[config.mk]
export PLATFORM = asap7
export DESIGN_NAME = lsu_seq_flat
export DESIGN_NICKNAME = d
export VERILOG_FILES = /design/src/rtl/lsu_seq_if.sv /design/src/rtl/lsu_seq.sv /design/src/flat_wrapper.sv
export SDC_FILE = /design/constraint.sdc
export NUM_CORES = 1
export LEC_CHECK = 0
export ABC_AREA = 1
export BUFFER_PORTS_ARGS = -buffer_cell BUFx2_ASAP7_75t_R
export CAP_MARGIN = 15
export CORE_ASPECT_RATIO = 1.4
export CORE_UTILIZATION = 54
export CORNER = TC
export DETAILED_ROUTE_END_ITERATION = 8
export PLACE_DENSITY = 0.82
export SKIP_LAST_GASP = 1
export SLEW_MARGIN = 20
export SYNTH_ARGS = -nofsm -noshare
export SYNTH_HDL_FRONTEND = slang
export SYNTH_SLANG_ARGS = --single-unit
[constraint.sdc]
# times in ps, capacitances in fF
create_clock -name clk -period 300 [get_ports clk]
set_clock_uncertainty 15 [all_clocks]
set_input_delay 30 -clock clk [delete_from_list [all_inputs] [get_ports clk]]
set_output_delay 30 -clock clk [all_outputs]
set_load 3 [all_outputs]
[src/rtl/lsu_seq_if.sv]
// Bundle of decoder-side and memory-side signals for the load/store sequencer.
// The master modport is the sequencer itself; slave is its environment.
interface lsu_seq_if;
    logic        lw_en;
    logic        sw_en;
    logic [2:0]  funct3;
    logic [31:0] addr;
    logic [31:0] wdata;
    logic        mem_gnt;
    logic        mem_rvalid;
    logic [31:0] mem_rdata;
    logic        mem_req;
    logic        mem_we;
    logic [31:0] mem_addr;
    logic [31:0] mem_wdata;
    logic [3:0]  mem_wmask;
    logic [31:0] ld_data;
    logic        stall;
    logic        done;
    logic        err;

    modport master (
        input  lw_en, sw_en, funct3, addr, wdata,
        input  mem_gnt, mem_rvalid, mem_rdata,
        output mem_req, mem_we, mem_addr, mem_wdata, mem_wmask,
        output ld_data, stall, done, err
    );

    modport slave (
        output lw_en, sw_en, funct3, addr, wdata,
        output mem_gnt, mem_rvalid, mem_rdata,
        input  mem_req, mem_we, mem_addr, mem_wdata, mem_wmask,
        input  ld_data, stall, done, err
    );
endinterface

[src/rtl/lsu_seq.sv]
// Single-outstanding load/store sequencer: aligns stores into byte lanes,
// extracts/extends loads, and aborts on misalignment or memory timeout.
module lsu_seq #(
    parameter int unsigned TIMEOUT = 255
) (
    input  logic     clk,
    input  logic     rst,
    lsu_seq_if.master bus
);

    typedef enum logic [2:0] {
        S_IDLE,
        S_REQ,
        S_WAIT,
        S_DONE,
        S_ERR
    } state_e;

    localparam logic [7:0] CNT_LAST = 8'(TIMEOUT - 1);

    state_e      state_q, state_d;
    logic [31:0] addr_q, addr_d;
    logic [31:0] wdata_q, wdata_d;
    logic [2:0]  funct3_q, funct3_d;
    logic        we_q, we_d;
    logic [7:0]  cnt_q, cnt_d;
    logic [31:0] ld_data_q, ld_data_d;

    logic        start;
    logic        misaligned;
    logic        timed_out;
    logic [1:0]  off;
    logic [31:0] rshift;
    logic [31:0] ld_ext;
    logic [3:0]  lane_mask;
    logic [31:0] lane_data;

    assign start = bus.lw_en | bus.sw_en;
    assign off   = addr_q[1:0];

    always_comb begin
        misaligned = 1'b0;
        case (bus.funct3[1:0])
            2'b00:   misaligned = 1'b0;
            2'b01:   misaligned = bus.addr[0];
            2'b10:   misaligned = (bus.addr[1:0] != 2'b00);
            default: misaligned = 1'b1;
        endcase
    end

    // Counter value seen here is the number of REQ/WAIT cycles already spent.
    assign timed_out = (cnt_q == CNT_LAST);

    always_comb begin
        rshift = bus.mem_rdata >> {off, 3'b000};
        ld_ext = rshift;
        case (funct3_q[1:0])
            2'b00:   ld_ext = funct3_q[2] ? {24'd0, rshift[7:0]}
                                          : {{24{rshift[7]}}, rshift[7:0]};
            2'b01:   ld_ext = funct3_q[2] ? {16'd0, rshift[15:0]}
                                          : {{16{rshift[15]}}, rshift[15:0]};
            default: ld_ext = rshift;
        endcase
    end

    always_comb begin
        lane_mask = 4'b1111;
        lane_data = wdata_q;
        case (funct3_q[1:0])
            2'b00: begin
                lane_mask = 4'b0001 << off;
                lane_data = {4{wdata_q[7:0]}};
            end
            2'b01: begin
                lane_mask = 4'b0011 << off;
                lane_data = {2{wdata_q[15:0]}};
            end
            default: begin
                lane_mask = 4'b1111;
                lane_data = wdata_q;
            end
        endcase
    end

    // NOTE: every always_comb output gets a default first so no path can infer a latch.
    always_comb begin
        state_d   = state_q;
        addr_d    = addr_q;
        wdata_d   = wdata_q;
        funct3_d  = funct3_q;
        we_d      = we_q;
        cnt_d     = cnt_q;
        ld_data_d = ld_data_q;

        case (state_q)
            S_IDLE: begin
                if (start) begin
                    if (misaligned) begin
                        state_d = S_ERR;
                    end else begin
                        state_d  = S_REQ;
                        addr_d   = bus.addr;
                        wdata_d  = bus.wdata;
                        funct3_d = bus.funct3;
                        we_d     = ~bus.lw_en;
                        cnt_d    = 8'd0;
                    end
                end
            end
            S_REQ: begin
                cnt_d = cnt_q + 8'd1;
                if (bus.mem_gnt) begin
                    state_d = we_q ? S_DONE : S_WAIT;
                end else if (timed_out) begin
                    state_d = S_ERR;
                end
            end
            S_WAIT: begin
                cnt_d = cnt_q + 8'd1;
                if (bus.mem_rvalid) begin
                    state_d   = S_DONE;
                    ld_data_d = ld_ext;
                end else if (timed_out) begin
                    state_d = S_ERR;
                end
            end
            S_DONE:  state_d = S_IDLE;
            S_ERR:   state_d = S_IDLE;
            default: state_d = S_IDLE;
        endcase
    end

    // NOTE: sequential state uses non-blocking assignments so all registers update together.
    always_ff @(posedge clk) begin
        if (rst) begin
            state_q   <= S_IDLE;
            addr_q    <= '0;
            wdata_q   <= '0;
            funct3_q  <= '0;
            we_q      <= 1'b0;
            cnt_q     <= '0;
            ld_data_q <= '0;
        end else begin
            state_q   <= state_d;
            addr_q    <= addr_d;
            wdata_q   <= wdata_d;
            funct3_q  <= funct3_d;
            we_q      <= we_d;
            cnt_q     <= cnt_d;
            ld_data_q <= ld_data_d;
        end
    end

    // Write-side signals are forced quiet outside a store request.
    assign bus.mem_req   = (state_q == S_REQ);
    assign bus.mem_we    = bus.mem_req & we_q;
    assign bus.mem_addr  = {addr_q[31:2], 2'b00};
    assign bus.mem_wmask = bus.mem_we ? lane_mask : 4'b0000;
    assign bus.mem_wdata = bus.mem_we ? lane_data : 32'd0;
    assign bus.ld_data   = ld_data_q;
    assign bus.done      = (state_q == S_DONE);
    assign bus.err       = (state_q == S_ERR);
    assign bus.stall     = ((state_q == S_IDLE) & start) |
                           (state_q == S_REQ) | (state_q == S_WAIT);

endmodule

[src/flat_wrapper.sv]
// flat-port wrapper written by rule: the top's interface ports become plain ports
module lsu_seq_flat 
#(
    parameter int unsigned TIMEOUT = 255
)
  (clk, rst, bus_lw_en, bus_sw_en, bus_funct3, bus_addr, bus_wdata, bus_mem_gnt, bus_mem_rvalid, bus_mem_rdata, bus_mem_req, bus_mem_we, bus_mem_addr, bus_mem_wdata, bus_mem_wmask, bus_ld_data, bus_stall, bus_done, bus_err);
  lsu_seq_if bus_i ();
  input  logic clk;
  input  logic rst;
  input wire logic [$bits(bus_i.lw_en)-1:0] bus_lw_en;
  input wire logic [$bits(bus_i.sw_en)-1:0] bus_sw_en;
  input wire logic [$bits(bus_i.funct3)-1:0] bus_funct3;
  input wire logic [$bits(bus_i.addr)-1:0] bus_addr;
  input wire logic [$bits(bus_i.wdata)-1:0] bus_wdata;
  input wire logic [$bits(bus_i.mem_gnt)-1:0] bus_mem_gnt;
  input wire logic [$bits(bus_i.mem_rvalid)-1:0] bus_mem_rvalid;
  input wire logic [$bits(bus_i.mem_rdata)-1:0] bus_mem_rdata;
  output wire logic [$bits(bus_i.mem_req)-1:0] bus_mem_req;
  output wire logic [$bits(bus_i.mem_we)-1:0] bus_mem_we;
  output wire logic [$bits(bus_i.mem_addr)-1:0] bus_mem_addr;
  output wire logic [$bits(bus_i.mem_wdata)-1:0] bus_mem_wdata;
  output wire logic [$bits(bus_i.mem_wmask)-1:0] bus_mem_wmask;
  output wire logic [$bits(bus_i.ld_data)-1:0] bus_ld_data;
  output wire logic [$bits(bus_i.stall)-1:0] bus_stall;
  output wire logic [$bits(bus_i.done)-1:0] bus_done;
  output wire logic [$bits(bus_i.err)-1:0] bus_err;
  assign bus_i.lw_en = bus_lw_en;
  assign bus_i.sw_en = bus_sw_en;
  assign bus_i.funct3 = bus_funct3;
  assign bus_i.addr = bus_addr;
  assign bus_i.wdata = bus_wdata;
  assign bus_i.mem_gnt = bus_mem_gnt;
  assign bus_i.mem_rvalid = bus_mem_rvalid;
  assign bus_i.mem_rdata = bus_mem_rdata;
  assign bus_mem_req = bus_i.mem_req;
  assign bus_mem_we = bus_i.mem_we;
  assign bus_mem_addr = bus_i.mem_addr;
  assign bus_mem_wdata = bus_i.mem_wdata;
  assign bus_mem_wmask = bus_i.mem_wmask;
  assign bus_ld_data = bus_i.ld_data;
  assign bus_stall = bus_i.stall;
  assign bus_done = bus_i.done;
  assign bus_err = bus_i.err;
  lsu_seq #(.TIMEOUT(TIMEOUT)) u_core (.clk(clk), .rst(rst), .bus(bus_i));
endmodule
==> results of run 1 <==
## power groups by stage
stage | logic, mW | clock network (mW) | registers (mW)
finish | 0.438 | 0.299 | 0.508
global route | 0.453 | 0.310 | 0.509
CTS | 0.415 | 0.298 | 0.506
detailed placement | 0.342 | 0 | 0.526
global placement | 0.340 | 0 | 0.526
floorplan | 0.282 | 0 | 0.523
## worst register-to-register path, stage by stage (launching register included)
cell,delay [ps]
DFFHQNx1,63
BUFx3,27
BUFx4f,25
AND3x1,41
NAND2x2,18
BUFx6f,30
AO21x1,38
AOI21x1,12
BUFx2,19
## path summary, 6_finish.rpt
kind                                          endpoint  slack (ps)  cells past startpoint
worst max-delay path                 bus_mem_wdata[26]         -22                      7
worst min-delay path                u_core.wdata_q[15]           2                      5
worst min register to register  u_core.bus.ld_data[15]          50                      2
worst max register to register   u_core.bus.ld_data[3]           2                      8
## stage by stage
stage / utilization, % / instances / setup WS (ps) / total power, mW / area (um^2)
2_1_floorplan: - / 864 / 16.7 / 0.805 / 99.9
3_3_place_gp: 62.5 / 1122 / 21.2 / 0.866 / 114
3_5_place_dp: 62.5 / 1122 / 19.2 / 0.868 / 114
4_1_cts: 75.0 / 1388 / -19.3 / 1.22 / 137
5_1_grt: 76.6 / 1407 / -29.4 / 1.27 / 140
6_report: 76.6 / 1407 / -21.8 / 1.25 / 140
## registers in the layout, summed over array words and instances (netlist names)
signal	count
u_core.addr_q	32
u_core.bus.ld_data	32
u_core.wdata_q	32
u_core.cnt_q	8
u_core.funct3_q	3
u_core.state_q	3
u_core.we_q	1
## final cells by class
type	instances	area, um^2	share of cell area, %
tap	118	3.44	2.46
clock inverter	3	0.539	0.386
multi-input combinational	555	56.4	40.4
sequential	111	32.4	23.2
inverter	101	4.68	3.35
clock buffer	12	2.00	1.43
timing repair buffer	504	40.1	28.7
timing repair inverter	1	0.117	0.0835
tie	2	0.0875	0.0626
## placed cells by master, fill, tap and decap left out, drive strengths merged
master and instances:
AND2 25, AND3 7, AO21 121, AOI21 144, AOI211 2, BUF 516, CKINVDC 1, DFFHQN 111
INV 104, NAND2 96, NAND3 4, NOR2 79, NOR3 1, OA21 39, OA22 7, OAI21 16
OAI22 1, OR2 1, OR3 10, TIELO 2, XOR2 2
## logic make-up (layout without fill, tap and decap cells)
logic type      count (synthesis)  after routing  share of synthesized area (%)
compound gates                330            330                           34.8
xor+xnor                        2              2                          0.321
buf+inv                       196            621                           12.0
flops                         111            111                           32.4
other cells                     1              2                         0.0438
simple gates                  223            223                           20.4
## metal layers
layer  up-vias  wire [um]
M3         764       1590
M7           -          0
M2        4858        849
M5           0        121
M6           0          0
M1        3598          -
M4         120        357
## repair_timing
item,in CTS,in global routing
setup buffers,13,10
gates cloned,6,1
endpoints found under the setup margin,38,62
gates resized for setup,60,38
pin swaps,2,3
hold buffers,232,9
endpoints found under the hold margin,95,9
==> results_dict.tcl, run 1 <==
set metrics [dict create \
    pwr-share-seq_pct 40.8 \
    timing.fmax_mhz 3110 \
    via_per_inst 6.64 \
    fill_cells 781 \
    synth_seq_area_share_pct 32.4 \
    ys_seq_elements 111 \
    crit_arrival_ps 277 \
    die_x_um 13.5 \
    worstPathRequired_ps 255 \
    synthArstFlopShare_pct 0 \
    p_comb_share_pct 35.2 \
    start_util_pct 54.7 \
    tightestPinTransition_ps 110 \
    crit_path_end_kind "primary output" \
    crit_chain "INVx2 -> AND3x4 -> NAND2x2 -> BUFx6f -> BUFx12f -> AOI21x1 -> BUFx3" \
    drtIter0Drc 140 \
    ys_warn_count 1 \
    area_growth_pct 40.0 \
    rsz0062_at_grt "yes" \
    drtAntennaViolNets 0 \
    grt_max_degree 66 \
    status "complete, but fails checks" \
    vias 9340 \
    ys_types 27 \
    io_buffers 207 \
    min_period_over_period_pct 107 \
    gp_congestion 0.585 \
    cts.path.max_buffers 2 \
    worstSetupStartpointType "flip-flop" \
    intPower_uw 822 \
    cts.clk_slew.worst_paths_ps 34 \
    num_rows 59 \
    setup_viol 36 \
    hold_ws_ps 1.74 \
    powerDensity_nw_per_um2 8910 \
    synth_common_cells "AOI21x1, AO21x1, DFFHQNx1" \
    busiest_layer "M3" \
    swShare_pct 34.0 \
    slew_headroom_pct 65.6 \
    failed_checks "setup timing" \
    power_switching_uw 423 \
    crit_start "u_core.state_q[0]" \
    netlist_area_um2 99.8 \
    grt_pass1_vias 8892 \
    use_m2_pct 26.4 \
    pwr-share-clk_pct 24.0 \
    ys.flop_type "DFFHQNx1" \
    crit_family "buffers and inverters" \
    insertedDiodeCount 0 \
    wire_per_inst_um 2.08 \
    reg2reg_from "u_core.state_q[2]" \
    hp-class "primary input to flip-flop" \
    grt_use_m3_pct 31.6 \
    synth_area_leaders "DFFHQNx1, AOI21x1, AO21x1" \
    leakagePower_nw 139 \
    grt_pass1_wl_mm 4.33 \
    fp.dieH_um 18.1 \
    dr.pass1.iters 4 \
    critPathBufInv 4 \
    boundaryPins 210 \
    cts_buffers 9 \
    dp_hpwl_mm 1.71 \
    crit_path_top_delay_cell "DFFHQNx1" \
    timing.final.crit_period_ps 322 \
    overflow 0 \
    synth_most_common_cell "AOI21x1" \
    insertion_delay_ps 69 \
    hold_viol 0 \
    synth.largest_area_cell "DFFHQNx1" \
    final.setup.worst_slack_ps -21.8 \
    cts.sinks 111 \
    finalMaxSlewViolations 0 \
    drv_cap 0 \
    die_area_um2 244 \
    cp_max_fo 5 \
    cts_tree "done" \
    root_buffer "BUFx4" \
    avgSynthCellArea_um2 0.116 \
    htreeDepth 3 \
    worstSetupPathType "flip-flop to primary output" \
    max_stage_delay_ps 64 \
    drive_gt1_share_pct 48.6 \
    drc 0 \
    nets 1390 \
    synthCells 863 \
    peakVddDrop_uv 4460 \
    hold_path.startpoint "bus_wdata[15]" \
    grt_usage_pct 13.9 \
    grtUsagem4_pct 4.48 \
    setup_tns_ps -674 \
    core-area_um2 182 \
    netlist.area_leader.share_pct 32.4 \
    drt_wl_total_mm 2.92 \
]
Power figures use the tool's default switching activity.
==> run 2: changes to the inputs <==
--- a/config.mk
+++ b/config.mk
@@ -9,10 +9,9 @@
 export BUFFER_PORTS_ARGS = -buffer_cell BUFx2_ASAP7_75t_R
 export CAP_MARGIN = 15
 export CORE_ASPECT_RATIO = 1.4
-export CORE_UTILIZATION = 54
+export CORE_UTILIZATION = 32
 export CORNER = TC
 export DETAILED_ROUTE_END_ITERATION = 8
-export PLACE_DENSITY = 0.82
 export SKIP_LAST_GASP = 1
 export SLEW_MARGIN = 20
 export SYNTH_ARGS = -nofsm -noshare
==> run 2 against run 1 <==
The flow still finishes with violations (setup timing). Via count down 6.4%. Cell count increased by 3.0%. Largest cell class unchanged. Clock power decreased by 8.4%. Die area is 59% higher. Largest power group unchanged. Highest routed layer is now M6. Power shrank 2.2%. Clock-buffer cell count unchanged. Global-route usage decreased by 5.1 points. Register-to-register slack better by 6 ps. Setup slack lost 11 ps. Combinational power about the same.
==> results_dict.tcl, run 2 (same netlist as run 1, synthesis figures left out) <==
set metrics [dict create \
    drtAntennaViolNets 0 \
    crit_path_top_delay_cell "DFFHQNx1" \
    setup_viol 37 \
    wire_per_inst_um 1.93 \
    die_x_um 16.9 \
    drc 0 \
    rsz0062_at_grt "yes" \
    crit_arrival_ps 288 \
    p_comb_share_pct 35.9 \
    pwr-share-seq_pct 41.6 \
    intPower_uw 794 \
    pre_cts_slack_ps 12.0 \
    drtIter0Drc 130 \
    drive_gt1_share_pct 48.7 \
    leakagePower_nw 141 \
    crit_chain "INVx2 -> AND3x4 -> NAND2x2 -> BUFx6f -> NOR2x1 -> BUFx3" \
    critPathBufInv 3 \
    failed_checks "setup timing" \
    cp_max_fo 7 \
    cts_tree "done" \
    start_util_pct 32.3 \
    insertedDiodeCount 0 \
    holdPathEnd "u_core.bus.ld_data[27]" \
    grtUsagem4_pct 3.11 \
    hold_depth 5 \
    overflow 0 \
    cts.sinks 111 \
    powerDensity_nw_per_um2 8600 \
    max_stage_delay_ps 64 \
    slew_headroom_pct 67.5 \
    reg2reg_to "u_core.wdata_q[3]" \
    drt_wl_total_mm 2.80 \
    final_common_cell "BUFx2" \
    die_area_um2 388 \
    dr.pass1.iters 4 \
    fin_util_pct 45.9 \
    dp_hpwl_mm 1.97 \
    pwr-share-clk_pct 22.5 \
    crit_path_end_kind "primary output" \
    finalInstanceArea_um2 142 \
    place_area_um2 115 \
    tightestPinTransition_ps 104 \
    num_rows 77 \
    crit_family "simple AND/OR/NAND/NOR gates" \
    busiest_layer "M3" \
    fin_cells 1449 \
    peakVddDrop_uv 3870 \
    power_switching_uw 425 \
    grt_pass1_wl_mm 4.34 \
    grt_usage_pct 8.72 \
    insertion_delay_ps 70 \
    worstSetupStartpointType "flip-flop" \
    total_power_mw 1.22 \
    worstPathRequired_ps 255 \
    timing.final.crit_period_ps 333 \
    hold_path.startpoint "bus_mem_rdata[15]" \
    final_cell_mix "BUFx2, AOI21x1, AO21x1, DFFHQNx1, NAND2x1" \
    hold_viol 0 \
    rrSetupSlack_ps 8 \
    hold_ws_ps 4.02 \
    gp_congestion 0.562 \
    root_buffer "BUFx4" \
    drv_cap 0 \
    htreeDepth 3 \
    finalMaxSlewViolations 0 \
    grt_use_m3_pct 18.8 \
    fp.dieH_um 22.9 \
    final.setup.worst_slack_ps -33.2 \
    min_period_over_period_pct 111 \
    swShare_pct 34.9 \
    reg2reg_from "u_core.state_q[2]" \
    vias 8741 \
    area_growth_pct 42.0 \
    setup_tns_ps -1032 \
    cts.clk_slew.worst_paths_ps 34 \
    io_buffers 207 \
    use_m2_pct 18.2 \
    placed_cells 1155 \
    via_per_inst 6.03 \
    timing.fmax_mhz 3000 \
    status "complete, but fails checks" \
    grt_pass1_vias 8582 \
    grt_max_degree 48 \
    cts.path.max_buffers 2 \
    cts_buffers 9 \
    worst-r2r-cell-count 9 \
    hp-class "primary input to flip-flop" \
    boundaryPins 210 \
    worstSetupPathType "flip-flop to primary output" \
    nets 1395 \
    core-area_um2 309 \
]
## run 2: changes by cell type in the layout (fill, tap and decap cells not counted), sizes merged
cell / previous run / this run
BUF: 516 / 521
CKINVDC: 1 / 3
INV: 104 / 103
## run 2: what timing repair did
action / 4_1_cts / 5_1_grt
setup buffers: 8 / 5
resized for setup: 69 / 33
setup endpoints to repair: 38 / 89
hold buffers: 239 / 20
endpoints found under the hold margin: 99 / 21
pin swaps: 2 / 4
gates cloned: 6 / 0
## run 2: worst min-delay path: stages
cell and delay [ps]:
BUFx2 18, AOI211x1 15, NOR2x1 13, AOI21x1 21, AOI21x1 11
## run 2: worst max-delay path by stage
stage          slack, ps               from                endpoint  depth (start not counted)
5_1_grt              -46  u_core.state_q[0]       bus_mem_wdata[15]                          6
3_3_place_gp          15  u_core.state_q[1]         u_core.cnt_q[3]                          6
6_report             -33  u_core.state_q[0]       bus_mem_wdata[10]                          6
3_5_place_dp          12   u_core.addr_q[0]  u_core.bus.ld_data[24]                          7
4_1_cts              -35  u_core.state_q[0]        bus_mem_wmask[1]                          6
2_1_floorplan         17  u_core.state_q[0]       bus_mem_wdata[17]                          7
## run 2: power groups by stage
stage	Sequential, mW	Combinational [mW]	Clock, mW
2_1_floorplan	0.523	0.282	0
3_3_place_gp	0.527	0.344	0
3_5_place_dp	0.527	0.345	0
4_1_cts	0.506	0.420	0.280
5_1_grt	0.509	0.459	0.293
6_report	0.507	0.437	0.274
## run 2: area by class of cell
class                      instances  area (um^2)
fill                            1565          167
multi-input combinational        555         56.3
timing repair buffer             509         41.0
sequential                       111         32.4
inverter                         101         4.59
tap                              154         4.49
clock buffer                      12         1.55
clock inverter                     4         1.14
timing repair inverter             1       0.0875
tie                                2       0.0875
## run 2: routing by layer
layer | up-vias | wire length [um]
M2 | 4586 | 997
M5 | 2 | 71
M3 | 458 | 1470
M4 | 87 | 258
M7 | - | 0
M1 | 3608 | -
M6 | 0 | 4
